### config.mk
export PLATFORM = ihp-sg13g2
export DESIGN_NAME = led_symbol_shifter_flat
export DESIGN_NICKNAME = d
export VERILOG_FILES = /design/src/rtl/led_symbol_shifter_pkg.sv /design/src/rtl/led_symbol_shifter_if.sv /design/src/rtl/led_symbol_shifter.sv /design/src/flat_wrapper.sv
export SDC_FILE = /design/constraint.sdc
export NUM_CORES = 1
export LEC_CHECK = 0
export BUFFER_PORTS_ARGS = -buffer_cell sg13g2_buf_4
export CAP_MARGIN = 15
export CORE_AREA = 18 18 105 150
export CTS_BUF_LIST = sg13g2_buf_4
export CTS_CLUSTER_SIZE = 8
export DETAILED_ROUTE_END_ITERATION = 12
export DIE_AREA = 0 0 123 168
export PLACE_DENSITY = 0.49
export SKIP_LAST_GASP = 1
export SLEW_MARGIN = 10
export SYNTH_ARGS = -nofsm -noshare
export SYNTH_HDL_FRONTEND = slang
export SYNTH_SLANG_ARGS = --single-unit
### constraint.sdc
create_clock -name clk1 -period 1.53 [get_ports clk1]
set_clock_uncertainty 0.05 [all_clocks]
set_input_delay 0 -clock clk1 [delete_from_list [all_inputs] [get_ports clk1]]
set_output_delay 0 -clock clk1 [all_outputs]
set_load 0.1 [all_outputs]
### src/rtl/led_symbol_shifter_pkg.sv
// rtl/led_symbol_shifter_pkg.sv - shared constants, strobe encoding and width helper for the LED symbol shifter
package led_shift_pkg;

  localparam int POL_DROP_OLDEST = 0;
  localparam int POL_REJECT      = 1;

  typedef enum logic [1:0] {
    OP_IDLE,
    OP_PUSH,
    OP_BKSP,
    OP_CLR
  } op_e;

  // Counter width that never collapses to zero bits for tiny ranges.
  function automatic int cnt_width(input int values);
    return (values <= 2) ? 1 : $clog2(values);
  endfunction

endpackage

### src/rtl/led_symbol_shifter_if.sv
// rtl/led_symbol_shifter_if.sv - strobe inputs and LED/status outputs of the symbol shifter
interface led_symbol_shifter_if #(
  parameter int WIDTH = 18,
  parameter int SYM_W = 4
);
  import led_shift_pkg::*;

  localparam int OCC_W = cnt_width(WIDTH + 1);
  localparam int BIT_W = cnt_width(SYM_W);

  logic             push;
  logic             n;
  logic             bksp;
  logic             clr;
  logic [WIDTH-1:0] led;
  logic [OCC_W-1:0] occ;
  logic [BIT_W-1:0] bit_cnt;
  logic             full;
  logic             empty;
  logic             sym_done;
  logic             reject;

  modport master (
    output push, n, bksp, clr,
    input  led, occ, bit_cnt, full, empty, sym_done, reject
  );

  modport slave (
    input  push, n, bksp, clr,
    output led, occ, bit_cnt, full, empty, sym_done, reject
  );

endinterface

### src/rtl/led_symbol_shifter.sv
// rtl/led_symbol_shifter.sv - serial bit entry into SYM_W-bit symbols with backspace, clear and full policy
module led_symbol_shifter
  import led_shift_pkg::*;
#(
  parameter int WIDTH       = 18,
  parameter int SYM_W       = 4,
  parameter int FULL_POLICY = POL_DROP_OLDEST
) (
  input  logic                 clk1,
  input  logic                 reset,
  led_symbol_shifter_if.slave  bus
);

  localparam int OCC_W = cnt_width(WIDTH + 1);
  localparam int BIT_W = cnt_width(SYM_W);
  localparam logic [OCC_W-1:0] OCC_FULL = OCC_W'(WIDTH);
  localparam logic [OCC_W-1:0] OCC_SYM  = OCC_W'(SYM_W);
  localparam logic [BIT_W-1:0] BIT_LAST = BIT_W'(SYM_W - 1);

  generate
    if (WIDTH < SYM_W || SYM_W < 2) begin : g_bad_params
      $error("led_symbol_shifter: need WIDTH >= SYM_W and SYM_W >= 2");
    end
  endgenerate

  logic [WIDTH-1:0] led_q, led_d;
  logic [OCC_W-1:0] occ_q, occ_d, k;
  logic [BIT_W-1:0] bit_q, bit_d;
  logic             sym_q, sym_d;
  logic             rej_q, rej_d;
  logic             full_w;
  op_e              op;

  assign full_w = (occ_q == OCC_FULL);

  always_comb begin
    op    = OP_IDLE;
    led_d = led_q;
    occ_d = occ_q;
    bit_d = bit_q;
    sym_d = 1'b0;
    rej_d = 1'b0;
    k     = '0;

    if (bus.clr)       op = OP_CLR;
    else if (bus.bksp) op = OP_BKSP;
    else if (bus.push) op = OP_PUSH;

    unique case (op)
      OP_CLR: begin
        led_d = '0;
        occ_d = '0;
        bit_d = '0;
      end
      OP_BKSP: begin
        if (occ_q == '0) begin
          rej_d = 1'b1;
        end else begin
          // A partial symbol goes first; otherwise a whole (possibly truncated) symbol.
          if (bit_q != '0)            k = OCC_W'(bit_q);
          else if (occ_q < OCC_SYM)   k = occ_q;
          else                        k = OCC_SYM;
          led_d = led_q >> k;
          occ_d = occ_q - k;
          bit_d = '0;
        end
      end
      OP_PUSH: begin
        if (full_w && FULL_POLICY == POL_REJECT) begin
          rej_d = 1'b1;
        end else begin
          led_d = {led_q[WIDTH-2:0], bus.n};
          if (!full_w) occ_d = occ_q + OCC_W'(1);
          bit_d = (bit_q == BIT_LAST) ? '0 : bit_q + BIT_W'(1);
          sym_d = (bit_q == BIT_LAST);
        end
      end
      default: ;
    endcase
  end

  always_ff @(posedge clk1 or posedge reset) begin
    if (reset) begin
      led_q <= '0;
      occ_q <= '0;
      bit_q <= '0;
      sym_q <= 1'b0;
      rej_q <= 1'b0;
    end else begin
      led_q <= led_d;
      occ_q <= occ_d;
      bit_q <= bit_d;
      sym_q <= sym_d;
      rej_q <= rej_d;
    end
  end

  assign bus.led      = led_q;
  assign bus.occ      = occ_q;
  assign bus.bit_cnt  = bit_q;
  assign bus.full     = full_w;
  assign bus.empty    = (occ_q == '0);
  assign bus.sym_done = sym_q;
  assign bus.reject   = rej_q;

endmodule

### src/flat_wrapper.sv
// flat-port wrapper written by rule: the top's interface ports become plain ports
module led_symbol_shifter_flat import led_shift_pkg::*;
#(
  parameter int WIDTH       = 18,
  parameter int SYM_W       = 4,
  parameter int FULL_POLICY = POL_DROP_OLDEST
)
  (clk1, reset, bus_push, bus_n, bus_bksp, bus_clr, bus_led, bus_occ, bus_bit_cnt, bus_full, bus_empty, bus_sym_done, bus_reject);
  led_symbol_shifter_if #(.WIDTH(WIDTH), .SYM_W(SYM_W)) bus_i ();
  input  logic clk1;
  input  logic reset;
  input wire logic [$bits(bus_i.push)-1:0] bus_push;
  input wire logic [$bits(bus_i.n)-1:0] bus_n;
  input wire logic [$bits(bus_i.bksp)-1:0] bus_bksp;
  input wire logic [$bits(bus_i.clr)-1:0] bus_clr;
  output wire logic [$bits(bus_i.led)-1:0] bus_led;
  output wire logic [$bits(bus_i.occ)-1:0] bus_occ;
  output wire logic [$bits(bus_i.bit_cnt)-1:0] bus_bit_cnt;
  output wire logic [$bits(bus_i.full)-1:0] bus_full;
  output wire logic [$bits(bus_i.empty)-1:0] bus_empty;
  output wire logic [$bits(bus_i.sym_done)-1:0] bus_sym_done;
  output wire logic [$bits(bus_i.reject)-1:0] bus_reject;
  assign bus_i.push = bus_push;
  assign bus_i.n = bus_n;
  assign bus_i.bksp = bus_bksp;
  assign bus_i.clr = bus_clr;
  assign bus_led = bus_i.led;
  assign bus_occ = bus_i.occ;
  assign bus_bit_cnt = bus_i.bit_cnt;
  assign bus_full = bus_i.full;
  assign bus_empty = bus_i.empty;
  assign bus_sym_done = bus_i.sym_done;
  assign bus_reject = bus_i.reject;
  led_symbol_shifter #(.WIDTH(WIDTH), .SYM_W(SYM_W), .FULL_POLICY(FULL_POLICY)) u_core (.clk1(clk1), .reset(reset), .bus(bus_i));
endmodule
After elaboration in Yosys (flattened, before gate mapping)
Index checks and enable logic that the tools add are counted.

cells by class
  $add $sub $neg = 3
  shift operators = 1
  multiplexer cells = 18
  reduce and logical (&&, ||, !) cells = 5
  $lt $le $gt $ge = 1
  equality and inequality tests = 7

operators by type and width
  operator             count
  $pmux 18 s3          1
  $mux 5               6
  $mux 18              1
  $shr 18x5->18        1
  $pmux 5 s3           1
  $mux 2               4
  $eq 2x2->1 const B   3
  $pmux 2 s3           1
  $add 5x1->5 const B  1
  $eq 5x5->1 const B   1
  $logic_not 5->1      1
  $lt 5x3->1 const B   1
  $sub 5x5->5          1
  $mux 1               4
  $ne 2x2->1 const B   2
  $reduce_and 3->1     1
  $reduce_bool 3->1    1
  $add 2x1->2 const B  1
  $eq 2x1->1 const B   1
  $reduce_and 2->1     1
  $reduce_bool 2->1    1

word-level totals
  output and inout port bits = 29
  bits in registers = 27
  input bits = 6
  word-level logic and storage cells = 40

Longest topological paths before layout
Gate-level depths: netlist of the first run.

  word-level depth = 8
  gate-level depth with buffers = 9
  gate-level depth less buffers = 7

Worst setup path before layout of the first run
No wires, ideal clock.

  path kind = flip-flop to flip-flop
  from = register u_core.occ_q[2] (netlist: u_core.bus.occ[2])
  to = register u_core.led_q[1] (netlist: u_core.bus.led[1])
  data arrival time = 1636 ps
  data required time = 1340 ps
  path buffers = 2
  cell stages (with the launch flop) = 10
  setup slack = -296 ps
  period minus slack after synthesis = 1826 ps
  library setup time = 140 ps
  path through = dfrbpq_1 -> buf_8 -> nor3_2 -> nand2_2 -> inv_2 -> a21oi_2 -> or2_1 -> buf_4 -> and2_1 -> a221oi_1

on the way
  elaborated cells between the ends (all ways) = 11
  those cells by class = order compare (1); eq/ne (1); shift (1); mux (6); reduce/logical (2)

RTL lines
  element                            RTL line                  text
  start, declared                    led_symbol_shifter.sv:27  logic [OCC_W-1:0] occ_q, occ_d, k;
  start signal, assigned             led_symbol_shifter.sv:85  occ_q <= '0;
  start signal, assigned             led_symbol_shifter.sv:91  occ_q <= occ_d;
  $logic_not 5->1                    -
  via bus_empty                      flat_wrapper.sv:20        output wire logic [$bits(bus_i.empty)-1:0] bus_empty;
  $ne 2x2->1 (no source line)        -
  $reduce_and 2->1 (no source line)  -
  end signal, assigned               led_symbol_shifter.sv:90  led_q <= led_d;
  end, declared                      led_symbol_shifter.sv:26  logic [WIDTH-1:0] led_q, led_d;

The timed path passes the listed nets, and every way through them passes these cells. The select of a mux whose other input is x is not followed.
A chain may end at the register's enable or synchronous reset.

Final worst setup path of the first run
  from = register u_core.occ_q[4] (netlist: u_core.bus.occ[4])
  to = register u_core.led_q[7] (netlist: u_core.bus.led[7])

on the way
  cells in the longest elaborated chain, start to end = 8
  elaborated cells between the ends (all ways) = 11
  those cells by class = order compare (1); eq/ne (1); shift (1); mux (6); reduce/logical (2)

RTL lines
  element        RTL line                  text
  $lt 5x3->1     led_symbol_shifter.sv:61  else if (occ_q < OCC_SYM) k = occ_q;
  $mux 5         led_symbol_shifter.sv:61
  $mux 5         led_symbol_shifter.sv:60  if (bit_q != '0) k = OCC_W'(bit_q);
  $mux 5         led_symbol_shifter.sv:56  if (occ_q == '0) begin
  $mux 5         led_symbol_shifter.sv:49  unique case (op)
  $shr 18x5->18  led_symbol_shifter.sv:63  led_d = led_q >> k;
  $mux 18        led_symbol_shifter.sv:56
  $pmux 18 s3    led_symbol_shifter.sv:49

Parallel ways exist; a longest one is shown, timed or not. The select of a mux whose other input is x is not followed.

==> results of run 1 <==
flip-flops by register name, summed over array words and instances, names as in the netlist:
register and flops:
u_core.bus.occ 5, u_core.bus.reject 1, u_core.bus.bit_cnt 2, u_core.bus.led 18, u_core.bus.sym_done 1
layout by cell type (no fill, tap or decap), types with 7 or more instances in the layout:
cell type and instances:
mux2_1 18, nand2_1 25, dfrbpq_1 21, a221oi_1 7, o21ai_1 23, nor2_1 19
nand3_1 7, a21oi_1 14, buf_4 39, inv_1 17, nor3_1 10, a22oi_1 24
buf_1 26, a21o_1 7
worst min-delay path by stage:
stage | from | end | slack (ns) | depth (start not counted)
2_1_floorplan | bus_bksp | u_core.bus.reject | 0.06 | 2
3_3_place_gp | bus_bksp | u_core.bus.reject | 0.18 | 3
3_5_place_dp | bus_bksp | u_core.bus.reject | 0.19 | 3
4_1_cts | bus_n | u_core.bus.led[0] | 0.002 | 3
5_1_grt | bus_n | u_core.bus.led[0] | 0.02 | 3
6_report | bus_n | u_core.bus.led[0] | 0.005 | 3
layout make-up:
type	instances	share of cell area
Clock buffer	5	0.0165
Clock inverter	3	0.00372
Inverter	15	0.0215
Multi-Input combinational cell	197	0.475
Sequential cell	27	0.304
Timing Repair Buffer	68	0.180
report_power, final:
| part | internal [W] | switching [W] |
|---|---|---|
| clock network | 0.000128 | 0.000175 |
| registers | 0.00126 | 0.000198 |
| logic | 0.000834 | 0.00164 |
kinds of logic after synthesis:
logic type      Yosys count  share of synthesized area
buf+inv                  33                     0.0786
compound gates           79                      0.229
mux                      21                      0.105
simple gates             96                      0.226
flops                    27                      0.358
xor+xnor                  1                    0.00393
per-layer routing:
| metal | up-vias | global-route usage | wire length [µm] |
|---|---|---|---|
| Metal5 | - | 0 | 0 |
| Metal4 | 0 | 0 | 283 |
| Metal3 | 58 | 0.0834 | 3480 |
| Metal2 | 992 | 0.169 | 5080 |
| Metal1 | 1061 | - | - |
metrics by stage:
step	instances	TNS (ns)	setup slack (ns)	hold WS [ns]
6_report	315	0	0.111	0.00467
2_1_floorplan	257	-0.0282	-0.0108	0.0562
3_3_place_gp	306	0	0.124	0.181
4_1_cts	315	0	0.121	0.00218
5_1_grt	315	0	0.00511	0.0233
3_5_place_dp	306	0	0.144	0.187
critical path, stage by stage, from the launching register on:
cell and delay [ns]:
dfrbpq_2 0.22, nor3_2 0.15, buf_1 0.15, a21oi_2 0.13, buf_1 0.17, a21oi_1 0.11
a22oi_1 0.14, a22oi_1 0.11, a22oi_1 0.07
timing repair:
action	in CTS	in global routing
hold buffers	1	0
hold endpoints to repair	1	0
gates resized for setup	0	1
endpoints found under the setup margin	0	7
==> flow_metrics.env, run 1 <==
export IMPL_rr_worst_depth=8
export IMPL_slew_limit_headroom=0.902
export IMPL_crit_type="flip-flop to flip-flop"
export IMPL_htree_levels=2
export IMPL_drv_fanout=0
export IMPL_arrival_ns=1.45
export IMPL_yosys_top_cells_area="dfrbpq_1, mux2_1, a22oi_1"
export IMPL_dieArea_um2=20700
export IMPL_startpoint_type="flip-flop"
export IMPL_ant_nets=0
export IMPL_synth_top_cell_by_area="dfrbpq_1"
export IMPL_cts_root_buf="buf_4"
export IMPL_rsz0062_at_grt="no"
export IMPL_crit_path_start="u_core.bus.occ[4]"
export IMPL_cp_end_kind="flip-flop"
export IMPL_worstSkewPairLatency_ns=0.21
export IMPL_nNetsFinal=320
export IMPL_place_area_um2=4280
export IMPL_setup_violations=0
export IMPL_avgViaCountPerCell=6.70
export IMPL_syn_to_final_growth_pct=18.9
export IMPL_ir_drop_mv=12.5
export IMPL_power_leakage_nw=443
export IMPL_fin_util=0.396
export IMPL_fill_cells=719
export IMPL_first_pass_iters=4
export IMPL_die_w_um=123
export IMPL_cts_setup_buffers=0
export IMPL_worstReg2RegStart="u_core.bus.occ[4]"
export IMPL_start_util=0.333
export IMPL_synth_most_common_cell="dfrbpq_1"
export IMPL_ys_top_cells_by_count="dfrbpq_1, nand2_1, a22oi_1"
export IMPL_worstPathRequired_ns=1.56
export IMPL_min_path_type="primary input to flip-flop"
export IMPL_vias=2111
export IMPL_grtUsageTotal=0.0603
export IMPL_design_area_um2=4390
export IMPL_drtIter0Drc=120
export IMPL_synth_main_ff_cell="dfrbpq_1"
export IMPL_chipHeight_um=168
export IMPL_grt_pass1_vias=2076
export IMPL_yosys_warnings=1
export IMPL_synth_area_um2=3690
export IMPL_tritoncts="built"
export IMPL_route_detailed_drc=0
export IMPL_cts_sinks=27
export IMPL_drive_gt1_frac=0.210
export IMPL_crit_fanout=8
export IMPL_synth_nets=263
export IMPL_core_area_um2=11100
export IMPL_gp_congestion=0.473
export IMPL_grt_max_degree=9
export IMPL_p_per_area_nw_per_um2=965
export IMPL_final_hold_viol_count=0
export IMPL_ctsLongestPathBuffers=2
export IMPL_multiInputGateArea_um2=2080
export IMPL_worst_pin_slew_ns=0.246
export IMPL_regArea_um2=1330
export IMPL_syn_inst=257
export IMPL_endpoint="u_core.bus.led[7]"
export IMPL_timing_rr_end="u_core.bus.led[7]"
export IMPL_seq_area_frac_synth=0.358
export IMPL_synth_avg_cell_area_um2=14.4
export IMPL_antenna_cells=0
export IMPL_outcome="completed"
export IMPL_num_rows=34
export IMPL_io_buffers=34
export IMPL_overflow=0
export IMPL_max_freq_mhz=705
export IMPL_grt_pass1_wl_um=14200
export IMPL_clkTransAtPathRegs_ns=0.06
export IMPL_cts_buffers=5
export IMPL_post_route_period_util=0.928
export IMPL_dp_hpwl_um=7010
export IMPL_routed_wl_um=8840
export IMPL_maxCapViolCount=0
export IMPL_rrSetupSlack_ns=0.11
export IMPL_synth_seq_cells=27
export IMPL_yosysUniqueCellTypes=34
export IMPL_power_w=0.00424
export IMPL_io_pins=35
export IMPL_detail_route_wl_per_cell_um=28.1
export IMPL_yosysTopAreaCellShare=0.358
export IMPL_nWellTaps=0
export IMPL_finalMaxSlewViolations=0
export IMPL_antenna_found_initial=0
export IMPL_fin_crit_ns=1.42
(Power assumes the default switching activity.)
==> inputs of run 2 (changes only) <==
--- a/config.mk
+++ b/config.mk
@@ -13,6 +13,7 @@
 export DETAILED_ROUTE_END_ITERATION = 12
 export DIE_AREA = 0 0 123 168
 export PLACE_DENSITY = 0.49
+export SETUP_SLACK_MARGIN = 0.15
 export SKIP_LAST_GASP = 1
 export SLEW_MARGIN = 10
 export SYNTH_ARGS = -nofsm -noshare
==> run 2 against run 1 <==
Net effect:
- critical path depth is the same
- cell area grew 6.1%
- register-to-register slack gained 0.06 ns
- non-clock buffer count grew 18
- critical path type unchanged
==> flow_metrics.env, run 2 (synthesis results as in run 1) <==
export IMPL_fill_cells=725
export IMPL_crit_buf_inv=2
export IMPL_cts_root_buf="buf_4"
export IMPL_power_leakage_nw=426
export IMPL_layout_common_cells="buf_4, buf_1, nand2_1, a22oi_1, o21ai_1"
export IMPL_dr_wl_metal3_um=3610
export IMPL_ir_drop_mv=7.31
export IMPL_antenna_cells=0
export IMPL_clkTransAtPathRegs_ns=0.06
export IMPL_grt_max_degree=9
export IMPL_crit_family="compound AO/OA/AOI/OAI gates"
export IMPL_first_pass_iters=4
export IMPL_worstPathRequired_ns=1.57
export IMPL_nNetsFinal=338
export IMPL_drive_gt1_frac=0.258
export IMPL_io_buffers=34
export IMPL_cts_sinks=27
export IMPL_final_hold_viol_count=0
export IMPL_p_per_area_nw_per_um2=965
export IMPL_slew_limit_headroom=0.900
export IMPL_grt_pass1_vias=2086
export IMPL_ctsLongestPathBuffers=2
export IMPL_slowest_delay_ns=0.21
export IMPL_maxCapViolCount=0
export IMPL_route_detailed_drc=0
export IMPL_die_w_um=123
export IMPL_vias=2165
export IMPL_seqPwrFrac=0.324
export IMPL_power_w=0.00450
export IMPL_overflow=0
export IMPL_routed_wl_um=9520
export IMPL_detail_route_wl_per_cell_um=28.6
export IMPL_wl_metal2_um=5600
export IMPL_dieArea_um2=20700
export IMPL_internal_power_w=0.00239
export IMPL_max_freq_mhz=735
export IMPL_min_path_cells=3
export IMPL_dp_hpwl_um=7250
export IMPL_syn_to_final_growth_pct=26.2
export IMPL_p_switching_w=0.00211
export IMPL_worst_hold_path_endpoint="u_core.bus.led[0]"
export IMPL_arrival_ns=1.40
export IMPL_setup_violations=0
export IMPL_timing_rr_end="u_core.bus.led[7]"
export IMPL_path_cells="nor3_2 > a21o_1 > buf_8 > buf_1 > mux2_2 > o21ai_1 > a21o_1 > a22oi_1"
export IMPL_nWellTaps=0
export IMPL_mostFrequentLayoutCell="buf_4"
export IMPL_swShare=0.469
export IMPL_htree_levels=2
export IMPL_rrSetupSlack_ns=0.17
export IMPL_rr_worst_depth=8
export IMPL_drtIter0Drc=135
export IMPL_pwr_share_clk=0.067
export IMPL_cp_end_kind="flip-flop"
export IMPL_crit_type="flip-flop to flip-flop"
export IMPL_worstReg2RegStart="u_core.bus.occ[3]"
export IMPL_core_area_um2=11100
export IMPL_min_path_type="primary input to flip-flop"
export IMPL_grtUsageTotal=0.0626
export IMPL_finalMaxSlewViolations=0
export IMPL_route_metal4_wl_um=298
export IMPL_hp_start="bus_n"
export IMPL_fin_crit_ns=1.36
export IMPL_drv_fanout=0
export IMPL_io_pins=35
export IMPL_outcome="completed"
export IMPL_fin_setup_tns_ns=0
export IMPL_gp_congestion=0.477
export IMPL_critical_path_slowest_cell="dfrbpq_2"
export IMPL_ant_nets=0
export IMPL_startpoint_type="flip-flop"
export IMPL_num_rows=34
export IMPL_worst_pin_slew_ns=0.250
export IMPL_start_util=0.333
export IMPL_largest_reg_flops=18
export IMPL_cp_depth=8
export IMPL_worstSkewPairLatency_ns=0.20
export IMPL_fin_hold_ws_ns=0.0101
export IMPL_antenna_found_initial=0
export IMPL_cts_buffers=5
export IMPL_chipHeight_um=168
export IMPL_grt_pass1_wl_um=14500
export IMPL_tritoncts="built"
export IMPL_crit_fanout=8
export IMPL_cpMostUsedCell="a21o_1"
export IMPL_avgViaCountPerCell=6.50
export IMPL_power_frac_comb=0.609
export IMPL_rsz0062_at_grt="yes"
export IMPL_post_route_period_util=0.890
-- run 2: cell count changes in the layout (fill, tap and decap cells not counted), moves of 2 or more --
cell    delta
nor2_1     -2
buf_8      +2
buf_4      +2
buf_2      +4
nor2_2     +2
mux2_1     -2
mux2_2     +2
buf_1      +9
-- run 2: per-layer routing --
metal,vias up,track usage,share of wire
Metal4,2,0.00181,0.031
Metal3,50,0.0814,0.38
Metal5,-,0,0.00074
Metal1,1094,-,-
Metal2,1019,0.181,0.59
-- run 2: worst reg2reg max path: cells and delay by family (launching register included) --
family                 cells  stage delay, ns
AOI/OAI and AO/OA          4            0.42
DFF                        1            0.21
muxes                      1            0.20
buffers and inverters      2            0.19
and+or+nand+nor            1            0.18
-- run 2: how the worst max path moves through the flow --
stage | startpoint | to | slack [ns]
global placement | u_core.bus.occ[2] | u_core.bus.led[12] | 0.05
finish | u_core.bus.occ[3] | u_core.bus.led[7] | 0.17
global route | u_core.bus.occ[3] | u_core.bus.led[1] | 0.08
CTS | u_core.bus.occ[3] | u_core.bus.led[5] | 0.15
detailed placement | u_core.bus.occ[2] | u_core.bus.led[15] | 0.06
floorplan | u_core.bus.occ[2] | u_core.bus.led[1] | -0.01
-- run 2: layout make-up --
type	instances	area, µm²	share of cell area
clock buffer	5	72.6	0.0156
clock inverter	3	16.3	0.00350
inverter	15	94.3	0.0202
multi-input combinational	197	2130	0.457
sequential	27	1340	0.286
timing repair buffer	86	1010	0.218
-- run 2: per-stage QoR --
step | util | area (µm²) | worst slack (ns) | cells
after floorplan | - | 3790 | -0.0108 | 257
after global placement | 0.388 | 4310 | 0.0535 | 307
after detailed placement | 0.388 | 4310 | 0.0591 | 307
after CTS | 0.400 | 4440 | 0.155 | 316
after global routing | 0.420 | 4660 | 0.0824 | 333
final | 0.420 | 4660 | 0.169 | 333
-- run 2: power by group through the flow --
stage | clock [W] | combinational (W) | sequential, W
after floorplan | 0 | 0.00124 | 0.00213
after global placement | 0 | 0.00251 | 0.00148
after detailed placement | 0 | 0.00250 | 0.00148
after CTS | 0.000308 | 0.00254 | 0.00146
after global routing | 0.000333 | 0.00291 | 0.00149
final | 0.000302 | 0.00274 | 0.00146
-- run 2: repair_timing --
item	in CTS	in global routing
hold endpoints to repair	1	0
gates resized for setup	7	15
setup endpoints to repair	15	23
pin swaps	1	13
cloned	0	0
setup buffers	0	17
hold buffers	1	0
==> inputs of run 3 (changes only) <==
--- a/config.mk
+++ b/config.mk
@@ -7,12 +7,12 @@
 export LEC_CHECK = 0
 export BUFFER_PORTS_ARGS = -buffer_cell sg13g2_buf_4
 export CAP_MARGIN = 15
-export CORE_AREA = 18 18 105 150
+export CORE_AREA = 18 18 84 119
 export CTS_BUF_LIST = sg13g2_buf_4
 export CTS_CLUSTER_SIZE = 8
 export DETAILED_ROUTE_END_ITERATION = 12
-export DIE_AREA = 0 0 123 168
-export PLACE_DENSITY = 0.49
+export DIE_AREA = 0 0 102 137
+export PLACE_DENSITY = 0.79
 export SETUP_SLACK_MARGIN = 0.15
 export SKIP_LAST_GASP = 1
 export SLEW_MARGIN = 10
==> run 3 against run 2 <==
Net effect:
- cell area fell by 3.3%
- utilization rose by 28 points
- die area fell by 32%
- power fell by 3.9%
- non-clock buffer count fell by 9
- critical path depth did not move
- cell count fell by 2.7%
==> flow_metrics.env, run 3 (synthesis results as in run 1) <==
export IMPL_outcome="completed"
export IMPL_start_util=0.572
export IMPL_io_pins=35
export IMPL_ant_nets=0
export IMPL_clkTransAtPathRegs_ns=0.06
export IMPL_vias=2232
export IMPL_crit_fanout=8
export IMPL_tritoncts="built"
export IMPL_drtIter0Drc=210
export IMPL_cp_end_kind="flip-flop"
export IMPL_dp_hpwl_um=6680
export IMPL_min_path_type="primary input to flip-flop"
export IMPL_cts_root_buf="buf_4"
export IMPL_die_w_um=102
export IMPL_critical_path_slowest_cell="a221oi_1"
export IMPL_antenna_cells=0
export IMPL_path_cells="buf_2 > nor3_1 > nand3_1 > a221oi_1 > buf_1 > nor3_1 > mux2_1 > a21o_1"
export IMPL_htree_levels=2
export IMPL_slowest_delay_ns=0.22
export IMPL_worst_pin_slew_ns=0.247
export IMPL_crit_type="flip-flop to flip-flop"
export IMPL_fin_hold_ws_ns=0.0196
export IMPL_ir_drop_mv=6.98
export IMPL_cts_buffers=5
export IMPL_nWellTaps=0
export IMPL_io_buffers=34
export IMPL_grt_max_degree=9
export IMPL_worstPathRequired_ns=1.58
export IMPL_largest_reg_flops=18
export IMPL_num_rows=26
export IMPL_post_route_period_util=0.893
export IMPL_fin_crit_ns=1.37
export IMPL_design_area_um2=4510
export IMPL_core_area_um2=6460
export IMPL_chipHeight_um=137
export IMPL_gp_congestion=0.468
export IMPL_detail_route_wl_per_cell_um=26.3
export IMPL_place_area_um2=4260
export IMPL_drive_gt1_frac=0.247
export IMPL_routed_wl_um=8530
export IMPL_antenna_found_initial=0
export IMPL_crit_family="simple AND/OR/NAND/NOR gates"
export IMPL_syn_to_final_growth_pct=22.0
export IMPL_mostFrequentLayoutCell="buf_4"
export IMPL_final_hold_viol_count=0
export IMPL_dieArea_um2=14000
export IMPL_grt_pass1_wl_um=13400
export IMPL_maxCapViolCount=0
export IMPL_overflow=0
export IMPL_grt_pass1_vias=2066
export IMPL_slew_limit_headroom=0.902
export IMPL_drv_fanout=0
export IMPL_cts_sinks=27
export IMPL_arrival_ns=1.41
export IMPL_avgViaCountPerCell=6.89
export IMPL_finalMaxSlewViolations=0
export IMPL_max_freq_mhz=732
export IMPL_nNetsFinal=329
export IMPL_grtUsageTotal=0.0850
export IMPL_power_leakage_nw=147
export IMPL_setup_violations=0
export IMPL_layout_common_cells="buf_4, buf_1, a22oi_1"
export IMPL_first_pass_iters=4
export IMPL_startpoint_type="flip-flop"
export IMPL_worstSkewPairLatency_ns=0.20
export IMPL_route_detailed_drc=0
export IMPL_p_per_area_nw_per_um2=959
export IMPL_rsz0062_at_grt="no"
export IMPL_ctsLongestPathBuffers=2
export IMPL_crit_buf_inv=2
export IMPL_cpMostUsedCell="nor3_1"
## run 3: cell types whose count changed in the layout (fill, tap and decap cells not counted), moves of 2 or more
| cell | before | now |
|---|---|---|
| a21o_1 | 7 | 5 |
| buf_1 | 35 | 29 |
| mux2_1 | 16 | 18 |
| mux2_2 | 5 | 3 |
| buf_8 | 4 | 1 |
| a21o_2 | 0 | 2 |
## run 3: final cells by class
type	instances	area, µm²
flip-flops and latches	27	1340
inverters	15	94.3
clock inverters	3	16.3
clock buffers	5	72.6
fillers	344	1960
repair buffers	77	871
multi-input cells	197	2120
## run 3: per-stage QoR
step	setup slack, ns	std cells	power (W)	setup TNS, ns	utilization
after floorplan	-0.0108	257	0.00337	-0.0282	-
after global placement	0.0900	307	0.00387	0	0.659
after detailed placement	0.103	307	0.00390	0	0.659
after CTS	0.139	317	0.00423	0	0.682
after global routing	0.0960	324	0.00454	0	0.697
final	0.164	324	0.00432	0	0.697
## run 3: metal layers
| metal | routed length [µm] | global-route usage | vias up |
|---|---|---|---|
| Metal5 | 48 | 0 | - |
| Metal4 | 727 | 0.00583 | 7 |
| Metal1 | - | - | 1083 |
| Metal2 | 4750 | 0.254 | 1014 |
| Metal3 | 3000 | 0.102 | 128 |
## run 3: worst paths after layout
path | cells after the start | start | slack (ns) | end
setup reg to reg | 8 | u_core.bus.occ[2] | 0.16 | u_core.bus.occ[3]
min in group asynchronous | 3 | reset | 0.35 | u_core.bus.bit_cnt[1]
setup / recovery | 8 | u_core.bus.occ[2] | 0.16 | u_core.bus.occ[3]
hold / removal | 3 | bus_n | 0.02 | u_core.bus.led[0]
max in group asynchronous | 5 | reset | 0.52 | u_core.bus.led[5]
hold reg to reg | 2 | u_core.bus.occ[1] | 0.28 | u_core.bus.occ[1]
## run 3: what timing repair did
action,in CTS,in global routing
setup endpoints to repair,19,24
setup buffers,0,7
gates resized for setup,8,12
hold buffers,2,0
hold endpoints to repair,2,0
pin swaps,1,7
## run 3: worst reg2reg max path: cells and delay by family (launching register included)
kind	cells	stage delay (ns)
AND/OR/NAND/NOR	3	0.33
AO/OA/AOI/OAI	2	0.32
flip-flops	1	0.20
buffers and inverters	2	0.24
multiplexers	1	0.12
## run 3: power breakdown
group | internal [W] | switching (W) | total (W)
combinational | 0.000891 | 0.00170 | 0.00260
sequential | 0.00126 | 0.000181 | 0.00145
clock | 0.000127 | 0.000155 | 0.000282
